[config.mk]
export PLATFORM = ihp-sg13g2
export DESIGN_NAME = nibble_serial_adder
export DESIGN_NICKNAME = d
export VERILOG_FILES = /design/src/rtl/nibble_serial_adder.sv
export SDC_FILE = /design/constraint.sdc
export NUM_CORES = 1
export LEC_CHECK = 0
export BUFFER_PORTS_ARGS = -buffer_cell sg13g2_buf_4
export CAP_MARGIN = 5
export CORE_UTILIZATION = 38
export CTS_BUF_LIST = sg13g2_buf_8
export DETAILED_ROUTE_END_ITERATION = 8
export PLACE_DENSITY_LB_ADDON = 0.1
export SYNTH_ARGS = -nofsm -noshare
export SYNTH_HDL_FRONTEND = slang
export SYNTH_SLANG_ARGS = --single-unit
[constraint.sdc]
create_clock -name clk -period 2.4 [get_ports clk]
set_input_delay 0.24 -clock clk [delete_from_list [all_inputs] [get_ports clk]]
set_output_delay 0.24 -clock clk [all_outputs]
set_load 0.05 [all_outputs]
[src/rtl/nibble_serial_adder.sv]
// -----------------------------------------------------------------------------
// nibble_serial_adder
//   Wide unsigned adder that computes {Cout,S} = A + B + Cin one nibble per
//   clock through a single 4-bit adder, with the carry looped through a
//   register. A start/busy/done handshake brackets each operation.
//
//   Ports:
//     clk    in   rising-edge clock
//     rst_n  in   asynchronous active-low reset
//     start  in   operation request, honoured only while busy=0
//     A, B   in   W-bit operands, captured on the accepted start edge
//     Cin    in   carry into nibble 0, captured on the accepted start edge
//     busy   out  high while an operation is in progress
//     done   out  one-cycle pulse when S/Cout are updated
//     S      out  W-bit sum, held until the next completion
//     Cout   out  carry out of the top nibble, held with S
// -----------------------------------------------------------------------------

// 4-bit ripple adder slice shared by every nibble of an operation.
module adder_4b (
  input  logic [3:0] A,
  input  logic [3:0] B,
  input  logic       Cin,
  output logic [3:0] S,
  output logic       Cout
);
  assign {Cout, S} = {1'b0, A} + {1'b0, B} + {4'b0000, Cin};
endmodule

module nibble_serial_adder #(
  parameter int NIBBLES = 4
) (
  input  logic                 clk,
  input  logic                 rst_n,
  input  logic                 start,
  input  logic [4*NIBBLES-1:0] A,
  input  logic [4*NIBBLES-1:0] B,
  input  logic                 Cin,
  output logic                 busy,
  output logic                 done,
  output logic [4*NIBBLES-1:0] S,
  output logic                 Cout
);
  localparam int W  = 4 * NIBBLES;
  localparam int KW = $clog2(NIBBLES);

  typedef enum logic {IDLE, RUN} state_t;

  state_t          state_q, state_d;
  logic [KW-1:0]   k_q, k_d;
  logic [W-1:0]    a_q, a_d;
  logic [W-1:0]    b_q, b_d;
  logic [W-1:0]    psum_q, psum_d;
  logic            carry_q, carry_d;
  logic [W-1:0]    s_q, s_d;
  logic            cout_q, cout_d;
  logic            done_q, done_d;

  logic [3:0]      nib_s;
  logic            nib_c;
  logic            accept;
  logic            last;

  // Operand registers shift right each RUN cycle, so the current nibble k is
  // always in bits [3:0] and no wide mux is needed in front of the adder.
  adder_4b u_adder (
    .A    (a_q[3:0]),
    .B    (b_q[3:0]),
    .Cin  (carry_q),
    .S    (nib_s),
    .Cout (nib_c)
  );

  assign accept = (state_q == IDLE) && start;
  assign last   = (state_q == RUN) && (k_q == KW'(NIBBLES - 1));

  // State register
  always_ff @(posedge clk or negedge rst_n) begin
    if (!rst_n) state_q <= IDLE;
    else        state_q <= state_d;
  end

  // Next-state logic
  always_comb begin
    state_d = state_q;
    case (state_q)
      IDLE:    if (start) state_d = RUN;
      RUN:     if (last)  state_d = IDLE;
      default: state_d = IDLE;
    endcase
  end

  // Output logic
  always_comb begin
    busy = (state_q == RUN);
  end

  // Datapath next-state
  always_comb begin
    k_d     = k_q;
    a_d     = a_q;
    b_d     = b_q;
    psum_d  = psum_q;
    carry_d = carry_q;
    s_d     = s_q;
    cout_d  = cout_q;
    done_d  = 1'b0;

    if (accept) begin
      a_d     = A;
      b_d     = B;
      carry_d = Cin;
      k_d     = '0;
      psum_d  = '0;
    end else if (state_q == RUN) begin
      a_d     = a_q >> 4;
      b_d     = b_q >> 4;
      carry_d = nib_c;
      // Sum nibbles enter at the top and move down; after NIBBLES shifts,
      // nibble 0 sits in bits [3:0].
      psum_d  = {nib_s, psum_q[W-1:4]};
      if (last) begin
        k_d    = '0;
        s_d    = {nib_s, psum_q[W-1:4]};
        cout_d = nib_c;
        done_d = 1'b1;
      end else begin
        k_d    = k_q + KW'(1);
      end
    end
  end

  // Datapath registers
  always_ff @(posedge clk or negedge rst_n) begin
    if (!rst_n) begin
      k_q     <= '0;
      a_q     <= '0;
      b_q     <= '0;
      psum_q  <= '0;
      carry_q <= 1'b0;
      s_q     <= '0;
      cout_q  <= 1'b0;
      done_q  <= 1'b0;
    end else begin
      k_q     <= k_d;
      a_q     <= a_d;
      b_q     <= b_d;
      psum_q  <= psum_d;
      carry_q <= carry_d;
      s_q     <= s_d;
      cout_q  <= cout_d;
      done_q  <= done_d;
    end
  end

  assign done = done_q;
  assign S    = s_q;
  assign Cout = cout_q;

endmodule
# --- After elaboration in Yosys (flattened, before gate mapping) ---
# Cells that the tools add are included.
op_classes:
  addsub: 3
  eq_ne: 1
  n_mux: 17
  bitwise: 2
  n_reduce_logical: 4
ops:
  columns: ["operator", "count"]
  rows:
  - ["$mux 16", 6]
  - ["$mux 1", 7]
  - ["$mux 2", 3]
  - ["$add 4x4->5", 1]
  - ["$add 5x1->5", 1]
  - ["$reduce_and 3->1", 1]
  - ["$add 2x1->2 const B", 1]
  - ["$eq 2x2->1 const B", 1]
  - ["$logic_and 1x1->1", 2]
  - ["$not 1->1", 2]
  - ["$pmux 1 s2", 1]
  - ["$reduce_bool 2->1", 1]
word_totals:
  ff_bits: 70
  inputBits: 36
  output_inout_bits: 19
  wordCells: 36

# --- Logic depth before layout (Yosys ltp) ---
# Gate-level depths: netlist of the first run.
logic_depth:
  depth_word: 5
  depth_mapped: 6
  depth_no_buf: 5

# --- Hierarchy ---
# Synthesis of the first run repeated with hierarchy kept, for this count alone.
unflattened:
  hier_cells: 230
  hier_area_um2: 5439.5
by_module_without_submodules:
  columns: ["module", "instances", "cells_each", "area_per_inst_um2", "seq_area_each_um2"]
  rows:
  - ["nibble_serial_adder", 1, 209, 5196.4, 3233.3]
  - ["adder_4b", 1, 21, 243.1, 0.0]

# --- Worst setup path after synthesis of the first run ---
# Ideal clock, no wire load.
synth_timing:
  path_kind: "register to register"
  from: "reg state_q (netlist: busy)"
  to: "reg s_q[10] (netlist: S[10])"
  arrival_time_ps: 892
  required_ps: 2279
  slack_ps: 1387
  path_stages_with_launch: 6
  synth_period_minus_slack_ps: 1013
  cell_sequence: "dfrbpq_1 buf_8 nand3_1 buf_4 buf_4 mux2_1"
synth_between:
  elab_chain_len: 4
  elab_cells_between_ends: 5
  classes_between: "2 x bitwise; 3 x reduce/logical"
synth_rtl:
  columns: ["element", "line_no", "text"]
  rows:
  - ["start, declared", "49", "state_t state_q, state_d;"]
  - ["start signal, assigned", "80", "else state_q <= state_d;"]
  - ["$not 1->1", null, null]
  - ["$logic_and 1x1->1", "74", "assign accept = (state_q == IDLE) && start;"]
  - ["$not 1->1 (no line)", null, null]
  - ["$reduce_and 3->1 (no line) (*)", null, null]
  - ["end signal, assigned", "141", "s_q <= '0;"]
  - ["end signal, assigned", "150", "s_q <= s_d;"]
  - ["end, declared", "55", "logic [W-1:0] s_q, s_d;"]
# Every way passes the cells marked *; elsewhere a longest branch is shown, timed or not.
# A chain may end at the register's enable or synchronous reset.

# --- Final worst setup path of the first run ---
layout_timing:
  from: "reg state_q (netlist: busy)"
  to: "reg s_q[15] (netlist: S[15])"
# The elaborated chain is that of the path after synthesis.

==> results.ini, run 1 <==
[run_status]
status = finished, violations left
violations = max-fanout violations

[floorplanning]
io_pins = 55
fp-row-count = 31
core_area_um2 = 13900
initial_core_util_pct = 38.7
die_y_um = 154
die_w_um = 154
die_area_um2 = 23700
n_tap_cell = 0

[cells_and_area]
n_antenna_cell = 0
nNetsFinal = 416
final_cell_mix = 66 x dfrbpq_1, 54 x buf_4, 40 x nand2_1
layout_commonest_cell = dfrbpq_1
fin_cells = 392
area_growth_pct = 24.7
final_layout_size_suffix_gt1_share_pct = 18.9
fillers = 836

[power]
max-vdd-ir-drop_mv = 8.34
p_int_mw = 3.11
power_frac_seq_pct = 53.4
power.density_nw_per_um2 = 626
switching_share_pct = 25.9
p_clk_share_pct = 20.0
p_leak_nw = 484
combinationalPowerShare_pct = 26.6
total_power_mw = 4.20
p_sw_mw = 1.09

[clocking]
cts_setup_buffers = 0
post_cts_resized = 0
h-tree-depth = 4
cts.sinks = 66
cts_root_buf = buf_8
cts.clk_slew.worst_paths_ps = 30
clk_latency_ps = 220
cts.path.max_buffers = 2
cts_made_buffers = 17
cts_hold_buf = 0
cts_tree = built

[yosys]
syn_inst = 292
ys_seq_area_share_pct = 60.1
syn_area_um2 = 5380
avgSynthCellArea_um2 = 18.4
synth_cell_type_count = 22
ys_warn_count = 1
synth_nets = 328
ys_ff_latch = 66

[setup_path]
timing.rr.start = busy
critPathMaxFanout = 6
rr_endpoint = S[15]
cp.arrival_ps = 1300
worstSetupStartpoint = busy
startpoint_type = register
crit_type = reg2reg
reg2reg_depth = 6
worst_ep_required_time_ps = 2500
end_kind = register
rrSetupSlack_ps = 1200

[route]
drc = 0
routed_wl_mm = 8.90
postRouteAntennaNets = 0
drt_iter0_drc = 71
drt-vias-per-instance = 5.44
first_pass_iters = 3
route.vias.total = 2133
wl_per_cell_um = 22.7

[timing]
grt_setup_unrepaired = no
finalCriticalPeriod_ps = 1200
tightestPinTransition_ps = 290
finalCritPeriodShare_pct = 50.1
fmax_mhz = 832
drv_fanout = 1
setup_viol = 0
max_slew_margin_pct = 88.4
hold_violations = 0
finalClockSkew_ps = 3.13
fin_tns_setup_ps = 0
slew_violations = 0

[placement]
io_buffers = 54
dp.cells = 361
gp_congestion = 0.501
dpl.hpwl_mm = 6.89

[min_path]
whs_endpoint = b_q[14]
min_path_type = in2reg
hold-path-cell-count = 3
hold_start = B[14]

[global_routing]
grt_pass1_wl_mm = 14.7
gr-usage-metal3_pct = 8.99
antenna_found_initial = 0
grt_overflow = 0
grt_util_all_layers_pct = 5.51
grt_pass1_vias = 2334
use_metal4_pct = 0
grt.busiest_layer = Metal2
grt_max_degree = 17
use_metal2_pct = 13.6

[job]
max-cap-violations = 0

==> worst max path at each step <==
stage	endpoint	slack, ps	cells after the start
after floorplan	S[10]	1390	5
after CTS	S[15]	1180	6
after global placement	a_q[9]	1270	7
after detailed placement	S[15]	1200	6
final	S[15]	1200	6
after global routing	S[15]	1040	6
==> layout make-up <==
class	count	area, um2	share of cell area [%]
multi-input cells	193	1890	28.2
clock buffers	17	401	5.98
inverters	14	76.2	1.14
clock inverters	14	76.2	1.14
flip-flops and latches	66	3230	48.2
repair buffers	88	1030	15.4
==> metrics by stage <==
step           utilization, %  area (um2)  hold slack [ps]  worst slack (ps)
3_5_place_dp             44.8        6230              273              1200
6_report                 48.3        6710              193              1200
2_1_floorplan               -        5380              266              1390
4_1_cts                  48.3        6710              183              1180
5_1_grt                  48.3        6710              167              1040
3_3_place_gp             44.8        6230              272              1270
==> flip-flops by register name, summed over array words and instances (netlist names) <==
name and flops:
b_q 16, carry_q 1, done 1, psum_q 12
S 16, a_q 16, Cout 1, k_q 2
busy 1
==> power by group through the flow <==
stage                     combinational, mW  sequential (mW)  clock (mW)
final                                  1.12             2.24       0.841
after global routing                   1.23             2.29       0.906
after CTS                              1.13             2.25       0.858
after detailed placement               1.13             2.26           0
after global placement                 1.12             2.26           0
after floorplan                       0.610             2.41           0
==> worst max-delay path: stages, from the launching register on <==
cell,delay [ps]
dfrbpq_1,230
buf_1,150
nand3_1,270
inv_1,200
nand2b_1,80
a21oi_1,70
nand3b_1,80
==> metal layers <==
layer / share of wire, % / wire length [um]
Metal3: 44 / 3950
Metal5: 0 / 0
Metal4: 0.42 / 37
Metal2: 55 / 4910
==> cells by family after synthesis <==
group                  after synthesis  share of synthesized area [%]
flip-flops                          66                           60.1
multiplexers                        14                           4.72
buffers and inverters               33                           4.76
AO/OA/AOI/OAI                       81                           14.4
XOR/XNOR                             8                           2.16
AND/OR/NAND/NOR                     90                           13.9
==> cell usage after synthesis (all sizes together) <==
master  count  area (um2)
a21o        2        29.0
a21oi      38         350
a22oi      12         130
buf        19         180
dfrbpq     66        3230
inv        14        76.2
mux2       14         254
nand2      40         290
nand2b     11        99.8
nand3       2        18.1
nand3b      2        25.4
nand4       2        21.8
nor2        5        36.3
nor2b      26         236
o21ai      29         263
or2         2        18.1
xnor2       6        87.1
xor2        2        29.0
Power figures use the tool's default switching activity.
==> run 2: changes to the inputs <==
--- a/config.mk
+++ b/config.mk
@@ -5,6 +5,7 @@
 export SDC_FILE = /design/constraint.sdc
 export NUM_CORES = 1
 export LEC_CHECK = 0
+export ABC_AREA = 1
 export BUFFER_PORTS_ARGS = -buffer_cell sg13g2_buf_4
 export CAP_MARGIN = 5
 export CORE_UTILIZATION = 38
==> constraint.sdc (replaced) <==
create_clock -name clk -period 1.1 [get_ports clk]
set_input_delay 0.11 -clock clk [delete_from_list [all_inputs] [get_ports clk]]
set_output_delay 0.11 -clock clk [all_outputs]
set_load 0.05 [all_outputs]
==> run 2 against run 1 <==
Against the previous run:
- the run still ends with max-fanout violations unresolved
- synthesized cell count is 4.1% higher
- global-route usage increased by 0.17 points
- largest power group unchanged
- critical path type unchanged
- area after synthesis fell by 3.9%
- hold slack got worse by 140 ps
- highest routed layer unchanged
- non-clock buffer count rose by 3
- combinational power grew 100%
- fmax up 21%
- core utilization increased by 2.2 points
- critical path depth increased by 4
==> results.ini, run 2 <==
[run_status]
status = finished, violations left
violations = max-fanout violations

[power]
p_int_mw = 6.62  ; +110%
max-vdd-ir-drop_mv = 12.5  ; +50%
power.density_nw_per_um2 = 1350  ; +120%
p_sw_mw = 2.37  ; +120%
p_clk_share_pct = 20.6  ; +0.6 points
power_frac_seq_pct = 54.4  ; +1.0 points
p_leak_nw = 452  ; -6.7%
switching_share_pct = 26.3  ; +0.49 points
combinationalPowerShare_pct = 25.0  ; -1.6 points

[yosys]
synth_flop_cell = dfrbpq_1
yosysTopAreaCell = dfrbpq_1
synth_nets = 340  ; +3.7%
synth_top_area_share_pct = 62.5  ; +2.4 points
avgSynthCellArea_um2 = 17.0  ; -7.7%
synth-xor-area-share_pct = 1.68  ; -0.47 points
synth_comb_area_leader = simple AND/OR/NAND/NOR gates
ys_warn_count = 1  ; unchanged
syn_area_um2 = 5170  ; -3.9%
synth_cell_type_count = 18  ; -18%
ys_ff_latch = 66  ; unchanged
yosys.area_share.simple_pct = 23.3  ; +9.4 points
synth_compound_area_share_pct = 6.18  ; -8.2 points
ys_top_cells_by_area = dfrbpq_1 63%, nand2_1 17%, o21ai_1 6.0%, nand3_1 4.7%, inv_1 2.1%
synth.top_cells.by_count = 123 x nand2_1, 66 x dfrbpq_1, 34 x o21ai_1
syn_inst = 304  ; +4.1%
ys_seq_area_share_pct = 62.5  ; +2.4 points
synth.most_common_cell = nand2_1
synth_mux_area_share_pct = 1.40  ; -3.3 points

[global_routing]
gr-usage-metal3_pct = 9.42  ; +0.43 points
grt_util_all_layers_pct = 5.68  ; +0.17 points
antenna_found_initial = 0  ; unchanged
grt_pass1_wl_mm = 14.8  ; +0.88%
use_metal4_pct = 0  ; unchanged
grt_max_degree = 17  ; unchanged
use_metal2_pct = 13.8  ; +0.22 points
grt_pass1_vias = 2464  ; +5.6%
grt_overflow = 0  ; unchanged
grt.busiest_layer = Metal2

[route]
route.vias.total = 2232  ; +4.6%
drt-vias-per-instance = 5.40  ; -0.68%
wl_per_cell_um = 21.7  ; -4.5%
drt_iter0_drc = 106  ; +49%
postRouteAntennaNets = 0  ; unchanged
first_pass_iters = 4  ; +1
drc = 0  ; unchanged
routed_wl_mm = 8.96  ; +0.63%

[clocking]
clk_latency_ps = 220  ; about the same
cts.sinks = 66  ; unchanged
cts_root_buf = buf_8
h-tree-depth = 4  ; unchanged
cts_made_buffers = 17  ; unchanged
cts.clk_slew.worst_paths_ps = 30  ; about the same
cts_tree = built
cts.path.max_buffers = 2  ; unchanged
cts_hold_buf = 0  ; unchanged

[floorplanning]
core_area_um2 = 13200  ; -5.2%
io_pins = 55  ; unchanged
initial_core_util_pct = 39.2  ; +0.53 points
die_area_um2 = 23000  ; -3.0%
die_y_um = 152  ; -1.5%
die_w_um = 152  ; -1.5%
n_tap_cell = 0  ; unchanged
fp-row-count = 30  ; -3.2%

[timing]
holdWs_ps = 56.3  ; -136 ps
slew_violations = 0  ; unchanged
finalCriticalPeriod_ps = 990  ; -212 ps
layout_setup_ws_ps = 110  ; -1090 ps
max_slew_margin_pct = 90.6  ; +2.1 points
finalCritPeriodShare_pct = 90.0  ; +40 points
drv_fanout = 1  ; unchanged
setup_viol = 0  ; unchanged
fin_tns_setup_ps = 0  ; unchanged
finalClockSkew_ps = 2.93  ; -0.206 ps
grt_setup_unrepaired = no
fmax_mhz = 1010  ; +21%
tightestPinTransition_ps = 236  ; -53.7 ps
hold_violations = 0  ; unchanged

[setup_path]
rrSetupSlack_ps = 110  ; -1090 ps
crit_type = reg2reg
startpoint_type = register
cp.arrival_ps = 1100  ; -200 ps
end_kind = register
critPathMaxFanout = 3  ; -3
worst_ep_required_time_ps = 1210  ; -1290 ps

[placement]
gp_congestion = 0.486  ; -3.1%
pre_cts_ws_ps = 102  ; -1100 ps
dp.cells = 380  ; +5.3%
io_buffers = 54  ; unchanged
dpl.hpwl_mm = 6.88  ; -0.25%

[cells_and_area]
layout_commonest_cell = nand2_1
fin_util_pct = 50.5  ; +2.2 points
final_layout_size_suffix_gt1_share_pct = 20.8  ; +1.9 points
nNetsFinal = 437  ; +5.0%
final_cell_mix = 123 x nand2_1, 66 x dfrbpq_1, 54 x buf_4
area_growth_pct = 28.6
fin_cells = 413  ; +5.4%
n_antenna_cell = 0  ; unchanged

[job]
max-cap-violations = 0  ; unchanged

[min_path]
min_path_type = in2reg

-- run 2: changes by cell type after synthesis, sizes merged, moves of 6 or more --
cell    delta
a22oi     -11
inv        +9
nand3     +25
nand2b    -11
nand2     +84
buf        -6
a21oi     -38
nor2b     -25
mux2      -10
-- run 2: repair_timing --
item	CTS	global route
setup buffers	0	2
endpoints found under the hold margin	0	0
endpoints found under the setup margin	0	3
resized for setup	0	1
-- run 2: through the flow --
step | cell area (um2) | power [mW]
final | 6650 | 8.99
after global placement | 6150 | 7.17
after global routing | 6650 | 9.49
after floorplan | 5170 | 6.34
after CTS | 6630 | 9.06
after detailed placement | 6150 | 7.19
-- run 2: final timing paths --
check | startpoint | end | depth (start not counted)
max in group asynchronous | rst_n | b_q[6] | 3
worst max register to register | a_q[0] | carry_q | 10
worst max-delay path | a_q[0] | carry_q | 10
worst min register to register | b_q[13] | b_q[13] | 2
min in group asynchronous | rst_n | psum_q[11] | 1
worst min-delay path | B[15] | b_q[15] | 3
-- run 2: per-layer routing --
layer / wire (um) / share of wire (%) / up-vias
Metal5: 0 / 0 / -
Metal1: - / - / 1233
Metal2: 4730 / 53 / 989
Metal3: 4200 / 47 / 10
Metal4: 34 / 0.38 / 0
-- run 2: cell type report --
type / count / area [um2]
clock buffers: 17 / 401
clock inverters: 14 / 76.2
repair buffers: 91 / 1110
fillers: 766 / 6530
inverters: 23 / 138
flip-flops and latches: 66 / 3230
multi-input cells: 202 / 1690
-- run 2: logic make-up after synthesis --
group / after synthesis
simple gates: 157
xor+xnor: 6
compound gates: 35
flops: 66
mux: 4
buf+inv: 36
-- run 2: power by group through the flow --
stage | clock, mW | sequential [mW] | combinational (mW)
2_1_floorplan | 0 | 5.29 | 1.06
3_3_place_gp | 0 | 4.93 | 2.24
3_5_place_dp | 0 | 4.93 | 2.26
4_1_cts | 1.89 | 4.91 | 2.27
5_1_grt | 2.02 | 4.98 | 2.50
6_report | 1.85 | 4.89 | 2.25
-- run 2: critical path, stage by stage, from the launching register on --
cell and delay [ps]:
dfrbpq_1 190, nor2_1 60, o21ai_1 120, nand2_1 70
nand2_1 60, nand2_1 70, nand2_1 40, nand2_1 90
nand2_1 70, nand2_1 60, nand2_1 30
==> run 3: changes to the inputs <==
--- a/config.mk
+++ b/config.mk
@@ -5,7 +5,6 @@
 export SDC_FILE = /design/constraint.sdc
 export NUM_CORES = 1
 export LEC_CHECK = 0
-export ABC_AREA = 1
 export BUFFER_PORTS_ARGS = -buffer_cell sg13g2_buf_4
 export CAP_MARGIN = 5
 export CORE_UTILIZATION = 38
==> run 3 against run 2 <==
Against the previous run:
- the run still ends with max-fanout violations unresolved
- global-route usage hardly changed
- worst setup slack better by 6.8 ps
- combinational power is 9.8% higher
- final cell count is 2.7% lower
- flip-flop and latch count stayed put
- non-clock buffer count is 7 higher
- clock skew is 1.0 ps lower
- clock-buffer cell count stayed put
- critical path depth is 5 lower
- sequential power hardly changed
- critical path type unchanged
- largest cell class unchanged
==> results.ini, run 3 (synthesized netlist as in run 1, its figures left out) <==
[setup_path]
reg2reg_depth = 5  ; -5
worstSetupStartpoint = carry_q
rrSetupSlack_ps = 120  ; about the same
end_kind = register
worst_ep_required_time_ps = 1180  ; -30 ps
startpoint_type = register
cp.arrival_ps = 1070  ; -30 ps
crit_type = reg2reg
rr_endpoint = carry_q
critPathMaxFanout = 5  ; +2
timing.rr.start = carry_q
endpoint = carry_q

[clocking]
cts_made_buffers = 17  ; unchanged
post_cts_resized = 0  ; unchanged
cts_hold_buf = 0  ; unchanged
cts.clk_slew.worst_paths_ps = 30  ; about the same
cts.path.max_buffers = 2  ; unchanged
h-tree-depth = 4  ; unchanged
cts.sinks = 66  ; unchanged
clk_latency_ps = 220  ; about the same
cts_tree = built
cts_setup_buffers = 0  ; unchanged
cts_root_buf = buf_8

[cells_and_area]
n_antenna_cell = 0  ; unchanged
final_layout_size_suffix_gt1_share_pct = 20.9  ; +0.072 points
nNetsFinal = 426  ; -2.5%
finalInstanceArea_um2 = 6810  ; +2.4%
area_growth_pct = 26.6
seqCellArea_um2 = 3230  ; unchanged
final_cell_mix = 66 x dfrbpq_1, 56 x buf_4, 40 x nand2_1
fillers = 829  ; +8.2%
multi_input_area_um2 = 1890  ; +12%
layout_commonest_cell = dfrbpq_1
fin_cells = 402  ; -2.7%

[timing]
finalCriticalPeriod_ps = 983  ; -6.76 ps
finalCritPeriodShare_pct = 89.4  ; -0.61 points
hold_violations = 0  ; unchanged
fin_tns_setup_ps = 0  ; unchanged
holdWs_ps = 58.2  ; +1.94 ps
max_slew_margin_pct = 90.7  ; about the same
slew_violations = 0  ; unchanged
fmax_mhz = 1020  ; +0.69%
grt_setup_unrepaired = no
setup_viol = 0  ; unchanged
drv_fanout = 1  ; unchanged
tightestPinTransition_ps = 234  ; -1.93 ps
finalClockSkew_ps = 1.91  ; -1.02 ps

[placement]
gp_congestion = 0.503  ; +3.5%
io_buffers = 54  ; unchanged
placed_area_um2 = 6320  ; +2.7%
dpl.hpwl_mm = 6.95  ; +1.0%
dp.cells = 369  ; -2.9%

[power]
switching_share_pct = 25.9  ; -0.47 points
max-vdd-ir-drop_mv = 16.0  ; +28%
power.density_nw_per_um2 = 1350  ; about the same
power_frac_seq_pct = 53.0  ; -1.4 points
p_int_mw = 6.83  ; +3.1%
p_leak_nw = 481  ; +6.6%
combinationalPowerShare_pct = 26.8  ; +1.8 points
p_sw_mw = 2.38  ; +0.61%
p_clk_share_pct = 20.2  ; -0.4 points

[run_status]
status = finished, violations left
violations = max-fanout violations

[floorplanning]
die_w_um = 154  ; +1.5%
core_area_um2 = 13900  ; +5.5%
fp-row-count = 31  ; +3.3%
die_y_um = 154  ; +1.5%
initial_core_util_pct = 38.7  ; -0.53 points
die_area_um2 = 23700  ; +3.1%
n_tap_cell = 0  ; unchanged
io_pins = 55  ; unchanged

[global_routing]
grt_overflow = 0  ; unchanged
grt_max_degree = 17  ; unchanged
grt_util_all_layers_pct = 5.65  ; -0.025 points
grt_pass1_vias = 2430  ; -1.4%
grt_pass1_wl_mm = 14.7  ; -0.24%
antenna_found_initial = 0  ; unchanged

[route]
drt-vias-per-instance = 5.60  ; +3.7%
first_pass_iters = 4  ; unchanged
wl_per_cell_um = 23.0  ; +5.9%
route.vias.total = 2252  ; +0.90%
routed_wl_mm = 9.23  ; +3.1%
drc = 0  ; unchanged
drt_iter0_drc = 87  ; -18%
postRouteAntennaNets = 0  ; unchanged

[min_path]
hold-path-cell-count = 3  ; unchanged
min_path_type = in2reg

[job]
max-cap-violations = 0  ; unchanged

-- run 3: cell count changes in the layout (fill, tap and decap cells not counted), sizes merged, moves of 7 or more --
cell / change
inv: -9
nand3: -25
a21oi: +38
nor2b: +25
mux2: +10
buf: +7
nand2: -84
a22oi: +11
nand2b: +11
-- run 3: worst min-delay path by stage --
| stage | to | start | slack (ps) |
|---|---|---|---|
| 2_1_floorplan | Cout | rst_n | 210 |
| 3_3_place_gp | b_q[4] | b_q[8] | 270 |
| 3_5_place_dp | b_q[1] | b_q[5] | 270 |
| 4_1_cts | b_q[15] | B[15] | 50 |
| 5_1_grt | b_q[13] | B[13] | 50 |
| 6_report | b_q[13] | B[13] | 60 |
-- run 3: per-layer routing --
metal	part of all wire (%)	vias to the layer above	wire length, um	GRT usage [%]
Metal5	0	-	0	0
Metal4	0.30	0	28	0
Metal3	45	10	4200	9.30
Metal2	54	997	5010	13.8
Metal1	-	1245	-	-
-- run 3: worst max-delay path, cell delays in order (launching register included) --
cell	delay [ps]
dfrbpq_1	220
a21oi_2	80
o21ai_1	150
a21o_2	170
nand3_1	100
a22oi_1	120
-- run 3: final cells by class --
cell class	count	share of cell area, %
Sequential cell	66	47.5
Multi-Input combinational cell	193	27.7
Timing Repair Buffer	98	16.6
Clock buffer	17	5.89
Clock inverter	14	1.12
Inverter	14	1.12
-- run 3: power by group through the flow --
stage / sequential, mW / combinational (mW) / clock, mW
detailed placement: 4.93 / 2.48 / 0
global route: 4.98 / 2.71 / 2.00
CTS: 4.91 / 2.49 / 1.90
floorplan: 5.26 / 1.33 / 0
global placement: 4.92 / 2.46 / 0
finish: 4.89 / 2.47 / 1.86
-- run 3: per-stage QoR --
step | utilization [%] | power, mW | setup slack [ps]
5_1_grt | 49.0 | 9.69 | 4.60
6_report | 49.0 | 9.21 | 117
4_1_cts | 48.9 | 9.30 | 76.7
2_1_floorplan | - | 6.60 | 87.0
3_3_place_gp | 45.5 | 7.39 | 156
3_5_place_dp | 45.5 | 7.41 | 131
